### src/rtl/rf_pkg.sv
// Shared register-file write types and constants for the write-port arbiter.
package rf_pkg;

  localparam int unsigned RF_WIDTH = 32;
  localparam int unsigned RF_SEL   = 5;

  typedef struct packed {
    logic [RF_SEL-1:0]   addr;
    logic [RF_WIDTH-1:0] data;
  } rf_wr_t;

  typedef enum logic {
    ARB_IDLE,
    ARB_LOCKED
  } arb_state_t;

endpackage

### src/rtl/rf_write_arbiter_if.sv
// Requester-side handshake bundle plus the registered register-file write port.
interface rf_write_arbiter_if
  import rf_pkg::*;
#(
  parameter int unsigned WIDTH    = RF_WIDTH,
  parameter int unsigned SELECTOR = RF_SEL,
  parameter int unsigned NUM_REQ  = 4
);
  localparam int unsigned IdxW = $clog2(NUM_REQ);

  logic                        stall_i;
  logic [NUM_REQ-1:0]          req_valid_i;
  logic [NUM_REQ-1:0]          req_lock_i;
  logic [NUM_REQ*SELECTOR-1:0] req_addr_i;
  logic [NUM_REQ*WIDTH-1:0]    req_data_i;
  logic [NUM_REQ-1:0]          req_ready_o;
  logic                        Reg_Write_o;
  logic [SELECTOR-1:0]         Write_Register_o;
  logic [WIDTH-1:0]            Write_Data_o;
  logic [IdxW-1:0]             grant_id_o;
  logic                        locked_o;

  modport master (
    output stall_i, req_valid_i, req_lock_i, req_addr_i, req_data_i,
    input  req_ready_o, Reg_Write_o, Write_Register_o, Write_Data_o, grant_id_o, locked_o
  );

  modport slave (
    input  stall_i, req_valid_i, req_lock_i, req_addr_i, req_data_i,
    output req_ready_o, Reg_Write_o, Write_Register_o, Write_Data_o, grant_id_o, locked_o
  );

endinterface

### src/rtl/rr_picker.sv
// Combinational round-robin picker: first eligible request at or after ptr_i, wrapping.
module rr_picker #(
  parameter  int unsigned NumReq = 4,
  localparam int unsigned IdxW   = $clog2(NumReq)
) (
  input  logic [NumReq-1:0] req_i,
  input  logic [IdxW-1:0]   ptr_i,
  input  logic [NumReq-1:0] mask_i,
  output logic [NumReq-1:0] grant_o,
  output logic [IdxW-1:0]   idx_o,
  output logic              valid_o
);

  logic [NumReq-1:0] elig;
  int unsigned       pos;
  logic [IdxW-1:0]   k;

  assign elig = req_i & mask_i;

  always_comb begin
    grant_o = '0;
    idx_o   = '0;
    valid_o = 1'b0;
    pos     = 0;
    k       = '0;
    for (int unsigned i = 0; i < NumReq; i++) begin
      pos = 32'(ptr_i) + i;
      if (pos >= NumReq) pos = pos - NumReq;
      k = IdxW'(pos);
      if (!valid_o && elig[k]) begin
        valid_o    = 1'b1;
        idx_o      = k;
        grant_o[k] = 1'b1;
      end
    end
  end

endmodule

### src/rtl/rf_write_arbiter.sv
// Round-robin arbiter sharing one register-file write port, with burst lock and reg-0 suppression.
module rf_write_arbiter
  import rf_pkg::*;
#(
  parameter int unsigned WIDTH    = RF_WIDTH,
  parameter int unsigned SELECTOR = RF_SEL,
  parameter int unsigned NUM_REQ  = 4
) (
  input logic               clk,
  input logic               rst,
  rf_write_arbiter_if.slave bus
);

  localparam int unsigned IdxW = $clog2(NUM_REQ);

  arb_state_t          state_q, state_d;
  logic [IdxW-1:0]     ptr_q, ptr_d;
  logic [IdxW-1:0]     owner_q, owner_d;
  logic                we_q, we_d;
  logic [SELECTOR-1:0] wreg_q, wreg_d;
  logic [WIDTH-1:0]    wdata_q, wdata_d;
  logic [IdxW-1:0]     gid_q, gid_d;

  logic [NUM_REQ-1:0]  mask, grant;
  logic [IdxW-1:0]     pick_ptr, win;
  logic                win_vld, accept;
  logic [SELECTOR-1:0] win_addr;
  logic [WIDTH-1:0]    win_data;

  // While locked only the owner is eligible, so the picker starts its search there.
  assign mask     = (state_q == ARB_LOCKED) ? (NUM_REQ'(1) << owner_q) : '1;
  assign pick_ptr = (state_q == ARB_LOCKED) ? owner_q : ptr_q;

  rr_picker #(
    .NumReq (NUM_REQ)
  ) u_picker (
    .req_i   (bus.req_valid_i),
    .ptr_i   (pick_ptr),
    .mask_i  (mask),
    .grant_o (grant),
    .idx_o   (win),
    .valid_o (win_vld)
  );

  assign accept          = rst && !bus.stall_i && win_vld;
  assign bus.req_ready_o = accept ? grant : '0;
  assign win_addr        = bus.req_addr_i[32'(win)*SELECTOR +: SELECTOR];
  assign win_data        = bus.req_data_i[32'(win)*WIDTH +: WIDTH];

  always_comb begin
    state_d = state_q;
    ptr_d   = ptr_q;
    owner_d = owner_q;
    we_d    = 1'b0;
    wreg_d  = wreg_q;
    wdata_d = wdata_q;
    gid_d   = gid_q;
    if (accept) begin
      we_d    = (win_addr != '0);
      wreg_d  = win_addr;
      wdata_d = win_data;
      gid_d   = win;
    end
    unique case (state_q)
      ARB_IDLE: begin
        if (accept) begin
          ptr_d = (win == IdxW'(NUM_REQ - 1)) ? '0 : win + 1'b1;
          if (bus.req_lock_i[win]) begin
            state_d = ARB_LOCKED;
            owner_d = win;
          end
        end
      end
      ARB_LOCKED: begin
        // Unstalled cycle without an owner beat abandons the burst.
        if (!bus.stall_i && (!accept || !bus.req_lock_i[owner_q])) state_d = ARB_IDLE;
      end
      default: state_d = ARB_IDLE;
    endcase
  end

  always_ff @(posedge clk) begin
    if (!rst) begin
      state_q <= ARB_IDLE;
      ptr_q   <= '0;
      owner_q <= '0;
      we_q    <= 1'b0;
      wreg_q  <= '0;
      wdata_q <= '0;
      gid_q   <= '0;
    end else begin
      state_q <= state_d;
      ptr_q   <= ptr_d;
      owner_q <= owner_d;
      we_q    <= we_d;
      wreg_q  <= wreg_d;
      wdata_q <= wdata_d;
      gid_q   <= gid_d;
    end
  end

  assign bus.Reg_Write_o      = we_q;
  assign bus.Write_Register_o = wreg_q;
  assign bus.Write_Data_o     = wdata_q;
  assign bus.grant_id_o       = gid_q;
  assign bus.locked_o         = (state_q == ARB_LOCKED);

endmodule

### src/flat_wrapper.sv
// flat-port wrapper written by rule: the top's interface ports become plain ports
module rf_write_arbiter_flat import rf_pkg::*;
#(
  parameter int unsigned WIDTH    = RF_WIDTH,
  parameter int unsigned SELECTOR = RF_SEL,
  parameter int unsigned NUM_REQ  = 4
)
  (clk, rst, bus_stall_i, bus_req_valid_i, bus_req_lock_i, bus_req_addr_i, bus_req_data_i, bus_req_ready_o, bus_Reg_Write_o, bus_Write_Register_o, bus_Write_Data_o, bus_grant_id_o, bus_locked_o);
  rf_write_arbiter_if #(.WIDTH(WIDTH), .SELECTOR(SELECTOR), .NUM_REQ(NUM_REQ)) bus_i ();
  input logic clk;
  input logic rst;
  input wire logic [$bits(bus_i.stall_i)-1:0] bus_stall_i;
  input wire logic [$bits(bus_i.req_valid_i)-1:0] bus_req_valid_i;
  input wire logic [$bits(bus_i.req_lock_i)-1:0] bus_req_lock_i;
  input wire logic [$bits(bus_i.req_addr_i)-1:0] bus_req_addr_i;
  input wire logic [$bits(bus_i.req_data_i)-1:0] bus_req_data_i;
  output wire logic [$bits(bus_i.req_ready_o)-1:0] bus_req_ready_o;
  output wire logic [$bits(bus_i.Reg_Write_o)-1:0] bus_Reg_Write_o;
  output wire logic [$bits(bus_i.Write_Register_o)-1:0] bus_Write_Register_o;
  output wire logic [$bits(bus_i.Write_Data_o)-1:0] bus_Write_Data_o;
  output wire logic [$bits(bus_i.grant_id_o)-1:0] bus_grant_id_o;
  output wire logic [$bits(bus_i.locked_o)-1:0] bus_locked_o;
  assign bus_i.stall_i = bus_stall_i;
  assign bus_i.req_valid_i = bus_req_valid_i;
  assign bus_i.req_lock_i = bus_req_lock_i;
  assign bus_i.req_addr_i = bus_req_addr_i;
  assign bus_i.req_data_i = bus_req_data_i;
  assign bus_req_ready_o = bus_i.req_ready_o;
  assign bus_Reg_Write_o = bus_i.Reg_Write_o;
  assign bus_Write_Register_o = bus_i.Write_Register_o;
  assign bus_Write_Data_o = bus_i.Write_Data_o;
  assign bus_grant_id_o = bus_i.grant_id_o;
  assign bus_locked_o = bus_i.locked_o;
  rf_write_arbiter #(.WIDTH(WIDTH), .SELECTOR(SELECTOR), .NUM_REQ(NUM_REQ)) u_core (.clk(clk), .rst(rst), .bus(bus_i));
endmodule
### config.mk
export PLATFORM = asap7
export DESIGN_NAME = rf_write_arbiter_flat
export DESIGN_NICKNAME = d
export VERILOG_FILES = /design/src/rtl/rf_pkg.sv /design/src/rtl/rf_write_arbiter_if.sv /design/src/rtl/rr_picker.sv /design/src/rtl/rf_write_arbiter.sv /design/src/flat_wrapper.sv
export SDC_FILE = /design/constraint.sdc
export NUM_CORES = 1
export LEC_CHECK = 0
export BUFFER_PORTS_ARGS = -buffer_cell BUFx2_ASAP7_75t_R
export CORE_ASPECT_RATIO = 1.4
export CORE_UTILIZATION = 53
export CORNER = TC
export DETAILED_ROUTE_END_ITERATION = 8
export GPL_TIMING_DRIVEN = 0
export MAX_ROUTING_LAYER = M5
export PLACE_DENSITY = 0.85
export SLEW_MARGIN = 0
export SYNTH_ARGS = -nofsm -noshare
export SYNTH_HDL_FRONTEND = slang
export SYNTH_SLANG_ARGS = --single-unit
export TNS_END_PERCENT = 100
### constraint.sdc
# times in ps, capacitances in fF
create_clock -name clk -period 660 [get_ports clk]
set_input_delay 132 -clock clk [delete_from_list [all_inputs] [get_ports clk]]
set_output_delay 132 -clock clk [all_outputs]
set_load 5 [all_outputs]
==> results of run 1 <==
registers in the layout, summed over array words and instances (netlist names):
name and count:
u_core.ptr_q 2, u_core.bus.Write_Register_o 5, u_core.bus.locked_o 1, u_core.owner_q 2, u_core.bus.Reg_Write_o 1, u_core.bus.Write_Data_o 32
u_core.bus.grant_id_o 2
final cells by class:
class                      instances  share of cell area [%]
buffer                            40                    4.80
timing repair buffer             202                    19.6
inverter                          48                    2.81
clock inverter                     1                   0.155
multi-input combinational        387                    50.2
clock buffer                       7                    1.53
sequential                        45                    17.4
tap                               90                    3.49
per-layer routing:
metal	share of wire, %	vias to the layer above
M1	-	2181
M2	32	2855
M3	49	444
M7	0	-
M4	10	157
M5	9.1	0
M6	0	0
layout by cell type (no fill, tap or decap), types with 2 or more instances in the layout:
cell type | synthesis | layout
BUFx4f_ASAP7_75t_R | 3 | 3
AND4x1_ASAP7_75t_R | 2 | 2
OR3x1_ASAP7_75t_R | 36 | 36
BUFx6f_ASAP7_75t_R | 7 | 7
AO211x2_ASAP7_75t_R | 3 | 3
OA211x2_ASAP7_75t_R | 30 | 30
NAND3x1_ASAP7_75t_R | 2 | 2
AO221x1_ASAP7_75t_R | 5 | 5
BUFx3_ASAP7_75t_R | 4 | 4
BUFx2_ASAP7_75t_R | 26 | 228
DFFHQNx1_ASAP7_75t_R | 45 | 45
AOI21x1_ASAP7_75t_R | 4 | 4
OA31x2_ASAP7_75t_R | 5 | 5
OA21x2_ASAP7_75t_R | 22 | 22
AO21x2_ASAP7_75t_R | 7 | 7
AO21x1_ASAP7_75t_R | 55 | 55
NOR2x1_ASAP7_75t_R | 2 | 2
OR2x2_ASAP7_75t_R | 24 | 24
AOI221x1_ASAP7_75t_R | 2 | 2
NAND2x1_ASAP7_75t_R | 7 | 7
OAI21x1_ASAP7_75t_R | 7 | 7
AND3x1_ASAP7_75t_R | 45 | 45
INVx1_ASAP7_75t_R | 47 | 47
AND2x2_ASAP7_75t_R | 120 | 120
BUFx4_ASAP7_75t_R | 0 | 5
through the flow:
stage          instances  hold slack (ps)  utilization (%)  setup slack [ps]  area, um2
5_1_grt              820             78.6             71.3              21.3       75.3
6_report             820             76.2             71.3              37.8       75.3
3_3_place_gp         812             75.9             70.1              55.7       74.0
4_1_cts              820             76.5             71.3              42.9       75.3
3_5_place_dp         812             76.5             70.1              55.4       74.0
2_1_floorplan        520             75.7                -               125       56.7
worst min-delay path by stage:
| stage | cells after the start | from | endpoint | slack [ps] |
|---|---|---|---|---|
| floorplan | 2 | u_core.owner_q[0] | u_core.owner_q[0] | 76 |
| global placement | 3 | u_core.bus.Write_Data_o[19] | u_core.bus.Write_Data_o[19] | 76 |
| detailed placement | 3 | u_core.bus.Write_Data_o[27] | u_core.bus.Write_Data_o[27] | 77 |
| CTS | 3 | u_core.bus.Write_Data_o[19] | u_core.bus.Write_Data_o[19] | 76 |
| global route | 3 | u_core.bus.Write_Data_o[14] | u_core.bus.Write_Data_o[14] | 79 |
| finish | 3 | u_core.bus.Write_Data_o[27] | u_core.bus.Write_Data_o[27] | 76 |
kinds of logic after synthesis:
| kind of cell | count (synthesis) |
|---|---|
| compound gates | 143 |
| flops | 45 |
| xor+xnor | 2 |
| simple gates | 242 |
| buf+inv | 88 |
report_power, final:
group,switching [mW],total [mW],internal [mW],leakage [nW]
Combinational,0.386,0.775,0.389,56.8
Sequential,0.0133,0.166,0.153,10.1
Clock,0.0295,0.0657,0.0362,1.77
Total,0.429,1.01,0.578,68.7
critical path: cells and delay by family, from the launching register on:
| kind | cells | cell delay (ps) |
|---|---|---|
| compound gates | 3 | 138 |
| buf+inv | 4 | 137 |
| simple gates | 2 | 76 |
| flops | 1 | 74 |
==> impl.org, run 1 <==
** Worst hold path
- Class of the tightest hold or removal check :: reg2reg

** Global route
- Pin count of the biggest net entering global routing :: 16
- For this run, global-route usage on M4 was measured as about 2.6%.
- Vias in the first global route :: 5547
- Global-route wire length before repair :: approximately 2.5 mm
- Total Routing Usage GR :: between 10% and 20%
- Busiest layer in global routing :: M3
- In the global route stage, M3 resource usage came out at between 20% and 30%.
- Overflow left after global routing :: 0
- For this run, global-route usage on M2 was measured as between 20 and 30%.

** Synthesis
- Summing the areas of all fa, ha and maj instances in the mapped netlist gives 0% of the synthesized area.
- Counting distinct cell types in the post-synthesis netlist gives 34.
- Counting instances in the post-synthesis netlist gives the leading cell types as 120 x AND2x2_ASAP7_75t_R, 55 x AO21x1_ASAP7_75t_R, 47 x INVx1_ASAP7_75t_R.
- The synthesized design contains between 40 and 50 register bits.
- For this run, the number of Yosys warnings is 1.
- After synthesis the cells add up to roughly 57 um2.
- The most used flip-flop cell after synthesis is DFFHQNx1_ASAP7_75t_R.
- Syn_nets :: between 600 and 700
- A synthesized cell averages approximately 0.11 um2.
- By instance count, the leading cell after synthesis is AND2x2_ASAP7_75t_R.
- The synthesized netlist devotes between 20 and 30% of its cell area to compound gates.
- For this run, asynchronously set or reset flops after synthesis account for 0%.
- Summing the areas of all xor and xnor instances in the mapped netlist gives less than 1% of the synthesized area.
- Summing the areas of all and, or, nand and nor instances in the mapped netlist gives about 38% of the synthesized area.
- Biggest area contributors in the synthesized netlist :: DFFHQNx1_ASAP7_75t_R 23%, AND2x2_ASAP7_75t_R 19%, AO21x1_ASAP7_75t_R 8.5%
- After synthesis, the largest family of logic cells by area is simple AND/OR/NAND/NOR gates.
- Share of the synthesized area in the top cell type :: 23.2%
- Share of synthesized area occupied by flip-flops and latches :: 23.2%
- Synthesis produced 520 cells.
- Post-synthesis cell type with the largest combined area :: DFFHQNx1_ASAP7_75t_R

** Setup path
- CP Launch Type :: flop
- Most frequent cell on the critical path :: BUFx2_ASAP7_75t_R
- Measured in cells, the most critical reg-to-reg path has a length of 10.
- The largest single stage delay on the critical path is 74 ps.
- Kind of end point of the critical path :: output port
- Traced cell by cell, the critical path runs through INVx1 -> OAI21x1 -> AO211x2 -> OA33x2 -> AND3x2 -> BUFx3 -> BUFx2 -> AND3x1 -> BUFx2.
- The slowest stage of the critical path belongs to the cell DFFHQNx1_ASAP7_75t_R.
- Critical path data arrival time :: 490 ps
- The most critical setup path has its endpoint at bus_req_ready_o[1].
- For flop-to-flop paths, the worst setup slack is 222 ps.
- The worst register-to-register path begins at u_core.owner_q[0].
- Worst Path Max Fanout :: 10
- The critical path is of the reg2out type.
- For the worst setup path, the data required time is around 530 ps.
- The endpoint identified for the worst register-to-register timing path is u_core.bus.Reg_Write_o.
- Critical path origin :: u_core.owner_q[0]

** Cells and area
- Layout Nets :: between 800 and 900
- Counting the fill cells in the layout gives about 660.
- Share of post-route cells with drive strength above 1 :: 64.1%
- Registers take between 10 and 15 um2.
- 0 antenna diodes ended up in the layout.
- The multi-input combinational cells in the finished layout cover a total of around 38 um2.
- Layout Area Growth over Synthesis :: 32.9%

** Timing
- Setup repair after global routing missed its margin :: false
- Part of the cycle the worst path needs :: a little over nine tenths
- Worst slew pin tran :: a little under 80 ps
- The clock period could shrink to 622 ps.
- For this run, the top clock speed supported by timing is between 1500 and 2000 MHz.
- Setup_tns :: 0 ps
- Final worst clock skew :: ~4.2 ps
- In this run the tightest slew margin relative to its limit is roughly three quarters.
- The number of max-slew violations in the final report was 0.
- Hold violation total from the final report :: 0
- Endpoints failing setup :: 0

** Clocking
- Clock sink count :: 45
- After clock tree synthesis, the setup repair step added 0 buffers.
- In this run the deepest clock path goes through 2 buffers.
- The later pin in the worst-skew pair is clocked with a latency of between 50 and 60 ps.
- H-Tree Level Count :: 2
- # hold bufs at CTS :: 0
- Clock tree from TritonCTS :: built
- Total clock buffers created by CTS :: 5
- Clock slew seen by the registers of the worst setup and hold paths :: ~30 ps
- Clock Tree Root :: BUFx4_ASAP7_75t_R
- In this run, post-CTS repair resized a total of 0 instances.

** Flow run
- Across the run, the number of max-cap violations was 0.

** Pwr
- Total chip power :: roughly 1.0 mW
- The worst-case IR drop observed on VDD is 3.55 mV.
- For this design the static power due to leakage is a little under 70 nW.
- For this design the ratio of total power to cell area is around 13000 mW/mm2.

** Floorplan
- The region available for standard cell placement spans roughly 110 um2.
- For this design the top-level I/O count stands at 204.
- Initial Util :: a little over half
- Die Height :: 14.2 um
- The initialized floorplan defines 45 standard-cell rows.
- Total die area :: 153 um2
- The floorplan step set the die width to roughly 11 um.

** Placement
- During placement, the flow inserted port buffers numbering roughly 200.
- Half-perimeter wire length after detailed placement :: around 1.4 mm
- The congestion estimate from routability-driven global placement came to roughly 0.68.

** Routing
- Residual DRC count :: 0
- Initial drt markers :: approximately 130
- Via density per instance :: between 6 and 7
- The count of nets left with antenna violations once routing finished came out at 0.
- Routed WL per cell :: between 2 and 2.5 um
- Vias after detailed routing :: 5637
- The first detailed-routing pass took 5 iterations.
- The routed design has approximately 1.7 mm of wire.
- M3 layer wire length in the routed design :: 807 um
- Routed length on M2 :: between 500 and 600 um
- Detailed routing placed a total of 171 um of wire on M4.

** Run status
- Outcome :: finished, final reports clean
Note: power is estimated with default switching activity, not from simulation.
==> run 2, diff against run 1 <==
- SYNTH_HIERARCHICAL: not set -> 1
- SYNTH_MINIMUM_KEEP_SIZE: not set -> 0
==> run 2 against run 1 <==
Compared with the run above:
- clock-buffer cell count shrank 1
- worst hold slack lost 14 ps
- clock skew shrank 1.3 ps
- power shrank 40%
- combinational power shrank 46%
- register-to-register slack gained 33 ps
- core utilization grew 0.95 points
==> impl.org, run 2 <==
** Floorplan
- Initial Util :: 54.7% (was 53.7%)
- Die Height :: 14.2 um (about the same)
- Die extent in x :: 10.7 um (about the same)
- Cell Rows :: 44 (was 45)
- The area of the core came to 103 um2 (was 106 um2).
- The area of the die was 152 um2 (was 153 um2).
- The total I/O pin count is 204 (unchanged).

** Placement
- Routability cong. :: 0.611 (was 0.676)
- The placed wire-length estimate was 1.31 mm (was 1.38 mm).
- Post-place instance area :: 73.4 um2 (was 74.0 um2)
- The number of I/O port buffers came to 202 (unchanged).

** Timing
- Setup repair after global routing missed its margin: false (unchanged).
- The final setup violation count came to 0 (unchanged).
- The total negative slack for setup checks came to 0 ps (unchanged).
- The highest attainable clock frequency was 1900 MHz (was 1610 MHz).
- The share of the clock period used by the worst path after layout came to 79.8% (was 94.3%).
- Final worst clock skew :: 2.98 ps (was 4.24 ps)
- Post-layout minimum cycle time :: 527 ps (was 622 ps)
- The count of endpoints failing hold in the final timing report was 0 (unchanged).
- Slew HR :: 81.3% (was 75.2%)
- Worst slew pin tran :: 59.9 ps (was 79.4 ps)
- The number of max-slew violations in the final report was 0 (unchanged).

** Routing
- The first-pass detailed-route iteration total is 4 (was 5).
- The per-cell routed wire length was 1.82 um (was 2.03 um).
- The total wire length after detailed routing is 1.55 mm (was 1.66 mm).
- Number of nets still failing antenna checks after routing :: 0 (unchanged)
- The DRC violation count after routing was 0 (unchanged).
- Vias after detailed routing :: 5396 (was 5637)
- Initial drt markers :: 119 (was 127)
- Via density per instance :: 6.36 (was 6.87)

** Synthesis
- The synthesized area divided by synthesized cell count was 0.102 um2 (was 0.109 um2).
- Share of synthesized area occupied by flip-flops and latches :: 23.4% (was 23.2%)
- Compound-Gate Fraction of Synth Area :: 23.5% (was 28.3%)
- Synth cell types :: 38 (was 34)
- The combinational family with the most area after synthesis is simple AND/OR/NAND/NOR gates (unchanged).
- The adder and majority cell fraction of the synthesized area is 0% (unchanged).
- Cell area after synthesis :: 56.1 um2 (was 56.7 um2)
- The count of warnings emitted by yosys came to 34 (was 1).
- Xor/xnor share of the synthesized area :: 0.286% (was 0.566%)
- The share of the synthesized area in the top cell type came to 23.4% (was 23.2%).
- Post-synthesis cell type with the largest combined area :: DFFHQNx1_ASAP7_75t_R (unchanged)
- Share of synthesized cell area in and, or, nand and nor gates :: 35.7% (was 37.9%)
- FF+latch count, synth :: 45 (unchanged)
- Fraction of registers with async set or reset after synthesis :: 0% (unchanged)
- Syn_nets :: 712 (was 679)
- Biggest area contributors in the synthesized netlist :: DFFHQNx1_ASAP7_75t_R 23%, NAND2x1_ASAP7_75t_R 19%, OA211x2_ASAP7_75t_R 17% (was DFFHQNx1_ASAP7_75t_R 23%, AND2x2_ASAP7_75t_R 19%, AO21x1_ASAP7_75t_R 8.5%)
- Synthesized instance count :: 553 (was 520)
- The most frequently used flop master after synthesis is DFFHQNx1_ASAP7_75t_R (unchanged).
- Top cell types by occurrence after synthesis: 124 x INVx1_ASAP7_75t_R, 124 x NAND2x1_ASAP7_75t_R, 83 x OA211x2_ASAP7_75t_R (was 120 x AND2x2_ASAP7_75t_R, 55 x AO21x1_ASAP7_75t_R, 47 x INVx1_ASAP7_75t_R).

** Cells and area
- Layout Area Growth over Synthesis :: 32.1% (was 32.9%)
- The final antenna diode count is 0 (unchanged).
- The design area came to 74.1 um2 (was 75.3 um2).
- The flip-flop count of the largest register, all copies and words added came to 32 (unchanged).
- Layout Nets :: 921 (was 888)
- Top library cells by usage in the layout, fill and taps aside :: 229 x BUFx2_ASAP7_75t_R, 124 x INVx1_ASAP7_75t_R, 124 x NAND2x1_ASAP7_75t_R (was 228 x BUFx2_ASAP7_75t_R, 120 x AND2x2_ASAP7_75t_R, 55 x AO21x1_ASAP7_75t_R)
- The utilization after layout was 72.2% (was 71.3%).
- The most frequent standard cell in the layout excluding fill and tap cells was BUFx2_ASAP7_75t_R (unchanged).
- The number of filler cells placed in the layout was 581 (was 658).
- Share of post-route cells with drive strength above 1 :: 47.4% (was 64.1%)

** Pwr
- Power density cells :: 8110 mW/mm2 (was 13400 mW/mm2)
- Fraction of power consumed by combinational cells :: 69.7% (was 77.0%)
- The power share of the clock group was 7.5% (was 6.5%).
- The leakage component of the power was 62.7 nW (was 68.7 nW).
- Proportion of power drawn by flip-flops and latches :: 22.8% (was 16.5%)
- Net switching power of the design :: 260 uW (was 429 uW)
- The peak supply drop was 2.36 mV (was 3.55 mV).
- The internal power was 340 uW (was 578 uW).
- Total chip power :: 601 uW (was 1.01 mW)
- Proportion of total power due to net switching :: 43.3% (was 42.6%)

** Worst hold path
- The number of instances on the worst hold path came to 2 (was 3).
- Class of the tightest hold or removal check :: reg2reg (unchanged)

** Clocking
- Resized cells post-CTS :: 0 (unchanged)
- Total clock buffers created by CTS :: 5 (unchanged)
- The hold-fix buffer count after cts came to 0 (unchanged).
- The clock tree root buffer cell is BUFx4_ASAP7_75t_R (unchanged).
- The clock tree from TritonCTS is built (unchanged).
- CTS Buffer Depth :: 2 (unchanged)
- The number of sinks handled by clock tree synthesis was 45 (unchanged).
- Number of buffers added for setup after CTS :: 0 (unchanged)
- The clock-pin slew reported for the worst setup and hold paths after clock tree synthesis was 25 ps (was 30 ps).
- The level count of the clock H-tree came to 2 (unchanged).
- The clock insertion delay at the later pin of the skew report came to 57 ps (was 59 ps).

** Setup path
- Startpoint-to-endpoint class of the critical path :: reg2out (unchanged)
- The largest delay contributor family on the critical path is simple AND/OR/NAND/NOR gates (was compound AO/OA/AOI/OAI gates).
- The startpoint kind of the worst setup timing path is a flop (unchanged).
- The count of cell instances traversed by the critical path is 8 (was 9).
- The count of buffering cells on the critical path with inverters included came to 3 (was 4).
- The element type at the critical path end is an output port (unchanged).
- Critical-path cell list :: INVx1 -> AO21x1 -> AND2x2 -> OR3x1 -> AND3x1 -> BUFx2 -> AND2x2 -> BUFx2 (was INVx1 -> OAI21x1 -> AO211x2 -> OA33x2 -> AND3x2 -> BUFx3 -> BUFx2 -> AND3x1 -> BUFx2)
- CP required :: 528 ps (about the same)
- The arrival time of the worst setup path came to 395 ps (was 490 ps).
- Cell with the biggest individual delay on the critical path :: DFFHQNx1_ASAP7_75t_R (unchanged)
- Worst Path Max Fanout :: 10 (unchanged)
- Worst Reg2Reg Path Length in Cells :: 11 (was 10)
- Stage delay of the slowest cell on the critical path :: 76 ps (was 74 ps)
- The worst reg-to-reg setup slack came to 255 ps (was 222 ps).

** Global route
- Overflow left after global routing :: 0 (unchanged)
- Vias in the first global route :: 5490 (was 5547)
- Pin count of the biggest net entering global routing :: 13 (was 16)
- Global-route wire length before repair :: 2.40 mm (was 2.54 mm)
- Total Routing Usage GR :: 16.1% (was 17.1%)

** Flow run
- Max-cap violations :: 0 (unchanged)

** Run status
- Outcome: finished, final reports clean (unchanged).
[run 2: changes by cell type in the layout (fill, tap and decap cells not counted), moves of 40 or more]
cell,change
AND2x2_ASAP7_75t_R,-113
AND3x1_ASAP7_75t_R,-40
AO21x1_ASAP7_75t_R,-47
INVx1_ASAP7_75t_R,+77
NAND2x1_ASAP7_75t_R,+117
OA211x2_ASAP7_75t_R,+53
OR3x1_ASAP7_75t_R,+43
[run 2: layout make-up]
class                      instances  area (um2)  area share, %
multi-input combinational        338        33.4           45.0
inverter                         128        5.80           7.83
clock buffer                       6       0.714          0.964
tap                               88        2.57           3.46
timing repair buffer             202        14.7           19.9
sequential                        45        13.1           17.7
buffer                            42        3.83           5.17
[run 2: cell families after synthesis]
| family | count (synthesis) |
|---|---|
| AOI/OAI and AO/OA | 112 |
| DFF | 45 |
| buffers and inverters | 170 |
| xor gates and xnor gates | 1 |
| and+or+nand+nor | 225 |
[run 2: tightest hold or removal path: stages (launching register included)]
cell                  delay [ps]
DFFHQNx1_ASAP7_75t_R          53
OR3x1_ASAP7_75t_R             17
NAND2x1_ASAP7_75t_R            7
[run 2: per-stage QoR]
step | hold slack (ps) | worst slack [ps] | instances
after floorplan | 60.1 | 243 | 553
after global placement | 61.5 | 180 | 843
after detailed placement | 61.4 | 180 | 843
after CTS | 61.7 | 135 | 849
after global routing | 63.3 | 120 | 849
final | 61.8 | 133 | 849
[run 2: final timing paths]
check | startpoint | to
max | u_core/owner_q[0] | bus_req_ready_o[1]
min | u_core/bus.Write_Data_o[16] | u_core/bus.Write_Data_o[16]
min reg2reg | u_core/bus.Write_Data_o[16] | u_core/bus.Write_Data_o[16]
max reg2reg | u_core/owner_q[0] | u_core/bus.Write_Data_o[29]
[run 2: layer usage]
layer	GRT usage, %	wire [um]	vias to the layer above
M3	27.6	774	375
M2	21.3	465	2670
M1	-	-	2212
M6	-	0	0
M7	-	0	-
M4	4.85	161	139
M5	6.25	144	0
[run 2: power groups by stage]
stage	sequential, mW	clock, mW	combinational (mW)
after detailed placement	0.141	0	0.417
after global placement	0.140	0	0.412
after CTS	0.137	0.0458	0.418
after global routing	0.138	0.0482	0.435
after floorplan	0.139	0	0.340
final	0.137	0.0453	0.419
==> run 3, diff against run 2 <==
- CORE_UTILIZATION: 53 -> 49
- PLACE_DENSITY: 0.85 -> 0.8
- clock period: 660 -> 485 ps (I/O delays scaled with it)
==> run 3 against run 2 <==
Compared with the run above:
- sequential share of layout area is 0.095 points lower
- critical path depth did not move
- first-iteration DRC count decreased by 24%
- worst hold slack lost 1.3 ps
- die area increased by 6.8%
- routed wire length is the same
- core utilization down 5.6 points
- final cell count rose by 0.82%
- combinational power up 36%
- critical path type unchanged
- critical endpoint is now bus_req_ready_o[3]
- largest cell class unchanged
- largest power group unchanged
- highest routed layer unchanged
==> impl.org, run 3 (same netlist as run 2, synthesis figures left out) <==
** Floorplan
- Die extent in x :: 11.0 um (was 10.7 um)
- The area of the die is 162 um2 (was 152 um2).
- Die Height :: 14.7 um (was 14.2 um)
- I/O pin total :: 204 (unchanged)
- Initial Util :: 50.1% (was 54.7%)
- The row count is 46 (was 44).
- Area of the core :: 112 um2 (was 103 um2)

** Clocking
- The number of sinks handled by clock tree synthesis was 45 (unchanged).
- The largest buffer count on any clock path is 2 (unchanged).
- H-Tree Level Count :: 2 (unchanged)
- The clock tree root buffer cell is BUFx4_ASAP7_75t_R (unchanged).
- Total clock buffers created by CTS :: 5 (unchanged)
- The clock insertion delay at the later pin of the skew report came to 58 ps (was 57 ps).
- Clock tree from TritonCTS :: built (unchanged)
- Clock slew seen by the registers of the worst setup and hold paths :: 27 ps (was 25 ps)

** Placement
- Post-place instance area :: 73.5 um2 (was 73.4 um2)
- The post-placement cell count came to 847 (was 843).
- Half-perimeter wire length after detailed placement :: 1.31 mm (about the same)
- Worst slack at placement :: 61.7 ps (was 180 ps)
- The number of I/O port buffers was 202 (unchanged).
- Routability cong. :: 0.617 (was 0.611)

** Timing
- Setup slack of the critical path after layout :: 22.1 ps (was 133 ps)
- The final worst clock skew came to 3.99 ps (was 2.98 ps).
- The worst slew margin relative to its limit was 81.7% (was 81.3%).
- Endpoints failing setup :: 0 (unchanged)
- Part of the cycle the worst path needs :: 95.4%
- Setup_tns :: 0 ps (unchanged)
- The number of max-slew violations in the final report came to 0 (unchanged).
- Highest achievable clock rate :: around 2200 MHz
- The worst hold slack came to 60.5 ps (was 61.8 ps).
- The actual slew at the worst max-slew pin is 58.4 ps (was 59.9 ps).
- Hold violation total from the final report :: 0 (unchanged)
- Post-layout minimum cycle time :: ~460 ps
- Setup repair after global routing missed its margin :: false (unchanged)

** Global route
- The via count of the first global-routing pass came to 5492 (was 5490).
- The sum of overflow across all layers after global routing is 0 (unchanged).
- The global-route total usage across every layer is 15.1% (was 16.1%).
- The wire length of the first global-routing pass was 2.44 mm (was 2.40 mm).
- The pin count of the biggest net entering global routing was 14 (was 13).

** Setup path
- The critical path data required time is 388 ps (was 528 ps).
- The worst reg-to-reg setup slack is 85 ps (was 255 ps).
- The arrival time of the worst setup path is 366 ps (was 395 ps).
- Worst Path Max Fanout :: 10 (unchanged)
- The startpoint kind of the worst setup timing path is a flop (unchanged).
- The critical path class is reg2out (unchanged).
- The depth of the worst register-to-register path is 13 (was 11).
- The reg-to-reg critical path startpoint is u_core/bus.locked_o (was u_core/owner_q[0]).
- The capture point of the worst reg-to-reg path is u_core/bus.Write_Data_o[17] (was u_core/bus.Write_Data_o[29]).
- The launch point of the worst path is u_core/owner_q[1] (was u_core/owner_q[0]).
- Kind of end point of the critical path :: output port (unchanged)

** Cells and area
- Top library cells by usage in the layout, fill and taps aside :: 228 x BUFx2_ASAP7_75t_R, 124 x INVx1_ASAP7_75t_R, 124 x NAND2x1_ASAP7_75t_R (was 229 x BUFx2_ASAP7_75t_R, 124 x INVx1_ASAP7_75t_R, 124 x NAND2x1_ASAP7_75t_R)
- Largest register FFs :: 32 (unchanged)
- The final antenna diode count is 0 (unchanged).
- The net total in the final layout came to 922 (was 921).
- The design area was 74.6 um2 (was 74.1 um2).
- Layout Area Growth over Synthesis :: 32.9% (was 32.1%)
- Final Core Density :: 66.6% (was 72.2%)
- The final standard cell count with taps included and fillers excluded came to 856 (was 849).
- The most frequent standard cell in the layout excluding fill and tap cells was BUFx2_ASAP7_75t_R (unchanged).
- Layout filler cell count :: 700 (was 581)
- The fraction of final layout cells with drive strength greater than 1 is 47.9% (was 47.4%).

** Routing
- Routed WL per cell :: 1.80 um (was 1.82 um)
- Vias after detailed routing :: 5381 (was 5396)
- Number of nets still failing antenna checks after routing :: 0 (unchanged)
- The iteration-0 DRC count of the detailed router came to 90 (was 119).
- Residual DRC count :: 0 (unchanged)
- The first-pass detailed-route iteration total is 4 (unchanged).
- The total wire length after detailed routing is 1.55 mm (unchanged).
- Via density per instance :: 6.29 (was 6.36)

** Worst hold path
- Hold-critical path endpoint :: u_core/bus.locked_o (was u_core/bus.Write_Data_o[16])
- Class of the tightest hold or removal check :: in2reg (was reg2reg)
- Worst hold stages :: 3 (was 2)
- The startpoint of the tightest hold check path is rst (was u_core/bus.Write_Data_o[16]).

** Flow run
- The max-cap violation count was 0 (unchanged).

** Run status
- Outcome :: finished, final reports clean (unchanged)

** Pwr
- Leakage power figure :: 63.2 nW (was 62.7 nW)
- Total chip power :: 828 uW (was 601 uW)
- Power density cells :: 11100 mW/mm2 (was 8110 mW/mm2)
- The peak supply drop was 3.14 mV (was 2.36 mV).
## run 3: changes by cell type in the layout (fill, tap and decap cells not counted)
cell / previous run / this run
AND3x2_ASAP7_75t_R: 0 / 1
DFFHQNx1_ASAP7_75t_R: 45 / 44
BUFx3_ASAP7_75t_R: 8 / 10
BUFx2_ASAP7_75t_R: 229 / 228
DFFHQNx2_ASAP7_75t_R: 0 / 1
AND3x1_ASAP7_75t_R: 5 / 4
BUFx4f_ASAP7_75t_R: 1 / 3
## run 3: where the power goes
group	internal (mW)	switching [mW]	leakage (nW)
registers	0.167	0.0183	10.2
logic	0.269	0.301	51.9
clock network	0.0348	0.0362	1.18
## run 3: final cells by class
type,count,area (um2),area share [%]
multi-input combinational,338,33.4,44.7
timing repair buffer,203,14.8,19.9
sequential,45,13.1,17.6
inverter,128,5.80,7.78
buffer,42,3.85,5.16
tap,92,2.68,3.60
clock buffer,8,0.948,1.27
## run 3: per-layer routing
layer  GRT usage [%]  vias to the layer above  wire (um)
M1                 -                     2216          -
M2              20.2                     2659        471
M3              25.6                      372        785
M4              4.59                      134        152
M5              5.79                        0        136
M6                 -                        0          0
M7                 -                        -          0
## run 3: critical path, cell delays in order (launching register included)
cell and delay [ps]:
DFFHQNx1_ASAP7_75t_R 63, INVx1_ASAP7_75t_R 26, AO21x1_ASAP7_75t_R 36, AO22x1_ASAP7_75t_R 35, OR3x1_ASAP7_75t_R 22, AND3x2_ASAP7_75t_R 41
BUFx3_ASAP7_75t_R 31, AND2x2_ASAP7_75t_R 23, BUFx2_ASAP7_75t_R 26
## run 3: how the worst max path moves through the flow
| stage | end | slack, ps | depth (start not counted) |
|---|---|---|---|
| after floorplan | bus_req_ready_o[0] | 107 | 7 |
| after global placement | bus_req_ready_o[3] | 64 | 8 |
| after detailed placement | bus_req_ready_o[3] | 62 | 8 |
| after CTS | bus_req_ready_o[3] | 3 | 8 |
| after global routing | bus_req_ready_o[3] | 9 | 8 |
| final | bus_req_ready_o[3] | 22 | 8 |
## run 3: what timing repair did
| item | in CTS | in global routing |
|---|---|---|
| setup buffers | 0 | 1 |
| setup endpoints to repair | 4 | 4 |
| resized for setup | 2 | 1 |
| hold buffers | 0 | 0 |
